===== config.mk =====
export PLATFORM = ihp-sg13g2
export DESIGN_NAME = example_rr_arbiter
export DESIGN_NICKNAME = d
export VERILOG_FILES = /design/src/rtl/example_rr_arbiter.sv
export SDC_FILE = /design/constraint.sdc
export NUM_CORES = 1
export LEC_CHECK = 0
export ABC_CLOCK_PERIOD_IN_PS = 1150
export BUFFER_PORTS_ARGS = -buffer_cell sg13g2_buf_2
export CAP_MARGIN = 0
export CORE_ASPECT_RATIO = 1.25
export CORE_MARGIN = 20
export CORE_UTILIZATION = 35
export CTS_CLUSTER_DIAMETER = 80
export CTS_CLUSTER_SIZE = 4
export DETAILED_ROUTE_END_ITERATION = 12
export GPL_TIMING_DRIVEN = 1
export SLEW_MARGIN = 15
export SYNTH_ARGS = -nofsm -noshare
export SYNTH_HDL_FRONTEND = slang
export SYNTH_SLANG_ARGS = --single-unit
export TNS_END_PERCENT = 100

===== constraint.sdc =====
create_clock -name i_clk -period 1.15 [get_ports i_clk]
set_input_delay 0.115 -clock i_clk [delete_from_list [all_inputs] [get_ports i_clk]]
set_output_delay 0.115 -clock i_clk [all_outputs]
set_load 0.1 [all_outputs]

===== src/rtl/example_rr_arbiter.sv =====
// Round-robin arbiter: NUM_REQ valid/data requesters share one registered
// valid/ready output channel with rotating priority and a wrapping grant count.
package example_pkg;
    localparam int EXAMPLE_TYPE_LEN = 5;
    typedef logic [EXAMPLE_TYPE_LEN-1:0] example_type_t;
    typedef struct packed {
        logic          valid;
        example_type_t data;
    } example_struct_s;
endpackage

module example_rr_arbiter #(
    parameter int NUM_REQ = 4,
    parameter int DATA_W  = example_pkg::EXAMPLE_TYPE_LEN,
    localparam int SRC_W  = $clog2(NUM_REQ)
) (
    input  logic                           i_clk,
    input  logic                           i_rst,
    input  logic [NUM_REQ-1:0]             i_req_valid,
    input  logic [NUM_REQ-1:0][DATA_W-1:0] i_req_data,
    output logic [NUM_REQ-1:0]             o_req_ready,
    output logic [DATA_W:0]                o_out,
    output logic [SRC_W-1:0]               o_out_src,
    input  logic                           i_out_ready,
    output logic [7:0]                     o_grant_cnt
);
    localparam int CW = SRC_W + 1;

    logic              out_valid;
    logic [DATA_W-1:0] out_data;
    logic [SRC_W-1:0]  out_src;
    logic [SRC_W-1:0]  ptr;
    logic [7:0]        grant_cnt;

    logic              can_load;
    logic              found;
    logic              accept;
    logic [SRC_W-1:0]  win;
    logic [CW-1:0]     idx;

    // o_out packs as example_struct_s: valid in the MSB, payload below it.
    assign o_out       = {out_valid, out_data};
    assign o_out_src   = out_src;
    assign o_grant_cnt = grant_cnt;

    assign can_load = !out_valid || i_out_ready;
    assign accept   = can_load && found;

    // Scan from ptr upward with wrap; the first valid requester wins.
    // NOTE: every variable written here gets a default first, so no latch is inferred.
    always_comb begin
        found = 1'b0;
        win   = '0;
        idx   = '0;
        for (int i = 0; i < NUM_REQ; i++) begin
            idx = {1'b0, ptr} + CW'(i);
            if (idx >= CW'(NUM_REQ))
                idx = idx - CW'(NUM_REQ);
            if (!found && i_req_valid[idx[SRC_W-1:0]]) begin
                found = 1'b1;
                win   = idx[SRC_W-1:0];
            end
        end
    end

    // Ready is gated by reset so no requester sees an accept while held in reset.
    always_comb begin
        o_req_ready = '0;
        if (!i_rst && accept)
            o_req_ready[win] = 1'b1;
    end

    // NOTE: sequential state uses non-blocking assignments so all registers update together.
    always_ff @(posedge i_clk or posedge i_rst) begin
        if (i_rst) begin
            out_valid <= 1'b0;
            out_data  <= '0;
            out_src   <= '0;
            ptr       <= '0;
            grant_cnt <= '0;
        end else if (can_load) begin
            if (found) begin
                out_valid <= 1'b1;
                out_data  <= i_req_data[win];
                out_src   <= win;
                ptr       <= (win == SRC_W'(NUM_REQ - 1)) ? '0 : win + 1'b1;
                grant_cnt <= grant_cnt + 8'd1;
            end else begin
                // Consumed (or already empty) with nothing to load: drain.
                out_valid <= 1'b0;
            end
        end
    end
endmodule


==> key figures <==
Status
  • Status: finished, violations left
  • Failing checks: setup timing

STA
  • Fin worst setup slack: -0.164 ns
  • Slew Limit Fails: 0
  • RSZ-0062 raised after global routing: yes
  • Worst-Margin Slew: 0.224 ns
  • Worst hold slack: 0.137 ns
  • Final hold vios: 0
  • Final period util: 114%
  • Fmax: 0.761 GHz
  • Worst clock skew: 0.00310 ns
  • Relative slew slack: 91.0%
  • Setup violations, final: 10
  • TNS Setup: -0.676 ns
  • Period minus WS final: 1.31 ns
  • Max-fanout violation count: 0

Worst setup path
  • Setup crit end kind: register
  • Crit Path Class: reg -> reg
  • Worst-path maximum fanout: 3
  • Crit path arrival time: 1.37 ns
  • CP startpoint kind: register
  • Worst Path Required: 1.21 ns

Placement
  • GPL Wtd Cong: 0.521
  • Post-DP Area: 2680 µm²
  • DP Wirelength: 3810 µm
  • Placed Cells: 179
  • IO Port Bufs: 46

Floorplanning
  • Die X: 108 µm
  • Initial core utilization: 37.4%
  • Die area: 13,400 µm²
  • IO Count: 47
  • Core region area: 5330 µm²
  • Die H: 124 µm
  • Site Rows: 21
  • TAP cells: 0

Routing
  • Routed Metal3 length: 2060 µm
  • WL/cell: 23.6 µm
  • Final ANT Viol Nets: 0
  • Drt first pass iters: 4
  • Drt drc: 0
  • DRT Metal2 WL: 2770 µm
  • Metal4 WL post-DR: 171 µm
  • Vias: 1,167
  • Vias per cell: 5.50
  • Initial DRC Count: 91
  • WL final: 5000 µm

Cells and area
  • Area Growth Syn to Fin: 51.1%
  • Final instance area: 3020 µm²
  • Non-filler cells, final: 212
  • Ant. Diodes: 0
  • Nets@finish: 238
  • Share of cells above drive strength 1: 39.6%
  • Filler cells: 289

Yosys
  • Cell with the most instances after synthesis: dfrbpq_1
  • Cell Area, Synth: 2000 µm²
  • Synth unique cells: 28
  • Sequential area share after synthesis: 44.1%
  • Synth cell count leaders: 18 x dfrbpq_1, 14 x nand3_1, 14 x o21ai_1, 8 x xnor2_1
  • Syn_area_per_cell: 16.0 µm²
  • Area leader, netlist: dfrbpq_1
  • Cells after Synth: 125
  • Flops & latches, synth: 18
  • Synth top area cells: dfrbpq_1 44%, nand3_1 6.4%, o21ai_1 6.4%, xnor2_1 5.8%, a221oi_1 3.6%
  • Synth Flop Type: dfrbpq_1
  • Yosys warns: 1
  • Yosys top cell area share: 44.1%
  • Synthesized Nets: 152

Run
  • Max_cap viols: 0

Clock tree
  • Cts hold-fix bufs: 0
  • CTS H-tree lvls: 2
  • Clock root buffer: buf_4
  • Clk pin slew, worst setup/hold paths: 0.04 ns
  • Clock Path Buffers: 2
  • CTS tree: built
  • Clock Latency Late Sink: 0.18 ns
  • Sinks on Clock Net: 18
  • Total CTS buffers: 5

Power and ir drop
  • Max VDD drop: 6750 µV
  • PD cells: 1210 nW/µm²
  • Pleak: 168 nW

Global route
  • First-pass GRT wire length: 7390 µm
  • Initial antenna violation count: 0
  • Vias in the first global route: 1,209
  • Largest net degree at the start of global routing: 9
  • GRT Util Overall: 5.03%
  • Gr ovfl total: 0

Min path
  • Hold WC Path Type: in -> reg
[per-layer routing]
| metal | vias up | global-route usage [%] | share of wire, % |
|---|---|---|---|
| Metal5 | - | 0 | 0 |
| Metal4 | 0 | 0 | 3.4 |
| Metal3 | 32 | 7.98 | 41 |
| Metal2 | 499 | 12.6 | 55 |
| Metal1 | 636 | - | - |
[cell usage in the layout, fill, tap and decap left out, drive strengths merged]
| cell | Yosys | layout |
|---|---|---|
| and2 | 6 | 6 |
| a21o | 2 | 2 |
| and4 | 1 | 1 |
| a221oi | 5 | 5 |
| nand2b | 3 | 3 |
| nor4 | 6 | 6 |
| nand3 | 14 | 14 |
| nand2 | 5 | 5 |
| nand3b | 1 | 1 |
| dfrbpq | 18 | 18 |
| o21ai | 14 | 14 |
| nor2 | 6 | 6 |
| xor2 | 1 | 1 |
| or3 | 5 | 5 |
| a21oi | 6 | 6 |
| or4 | 2 | 2 |
| buf | 8 | 93 |
| nand4 | 3 | 3 |
| or2 | 3 | 3 |
| xnor2 | 8 | 8 |
| nor2b | 3 | 3 |
| inv | 5 | 7 |
[registers in the layout, indices dropped and copies added, names as in the netlist]
name         flops
ptr              2
o_grant_cnt      8
o_out_src        2
out_data         5
out_valid        1
[logic make-up after synthesis]
group / count (synthesis) / synth area share (%)
buffers and inverters: 13 / 5.81
flip-flops: 18 / 44.1
AO/OA/AOI/OAI: 27 / 14.0
XOR/XNOR: 9 / 6.54
AND/OR/NAND/NOR: 58 / 29.5
[power by group]
group / total [W] / switching (W) / internal [W]
registers: 0.00135 / 0.000127 / 0.00123
clock network: 0.000320 / 0.000145 / 0.000175
logic: 0.00199 / 0.00136 / 0.000625
[layout make-up]
class | instances | area [µm²] | area share [%]
multi-input cells | 94 | 1090 | 36.0
inverters | 5 | 27.2 | 0.901
repair buffers | 87 | 925 | 30.6
clock buffers | 6 | 79.8 | 2.64
flip-flops and latches | 18 | 889 | 29.4
clock inverters | 2 | 10.9 | 0.361
[per-stage QoR]
step | power, W | setup slack, ns | utilization [%]
after floorplan | 0.00273 | -0.284 | -
after global placement | 0.00314 | 0.0107 | 50.2
after detailed placement | 0.00317 | -0.0309 | 50.2
after CTS | 0.00357 | -0.138 | 53.9
after global routing | 0.00381 | -0.247 | 56.6
final | 0.00366 | -0.164 | 56.6
[timing repair]
item	4_1_cts	5_1_grt
endpoints found under the setup margin	8	11
gates resized for setup	4	12
setup buffers	14	13
pin swaps	8	13
[worst max-delay path: stages (launching register included)]
cell      delay, ns
dfrbpq_2       0.20
a21o_1         0.13
nand3b_1       0.13
nand3_1        0.07
buf_4          0.10
buf_1          0.07
buf_1          0.06
buf_1          0.06
buf_1          0.06
buf_1          0.06
buf_1          0.07
xnor2_1        0.07
o21ai_1        0.09
[final timing paths]
kind,start,to,slack [ns],cells past startpoint
max,ptr[1],ptr[1],-0.16,12
min,i_out_ready,out_valid,0.14,3
max reg2reg,ptr[1],ptr[1],-0.16,12
min reg2reg,o_grant_cnt[7],o_grant_cnt[7],0.28,1
max in group asynchronous,i_rst,out_data[4],0.59,3
min in group asynchronous,i_rst,o_out_src[1],0.35,2
Note: power is estimated with default switching activity, not from simulation.
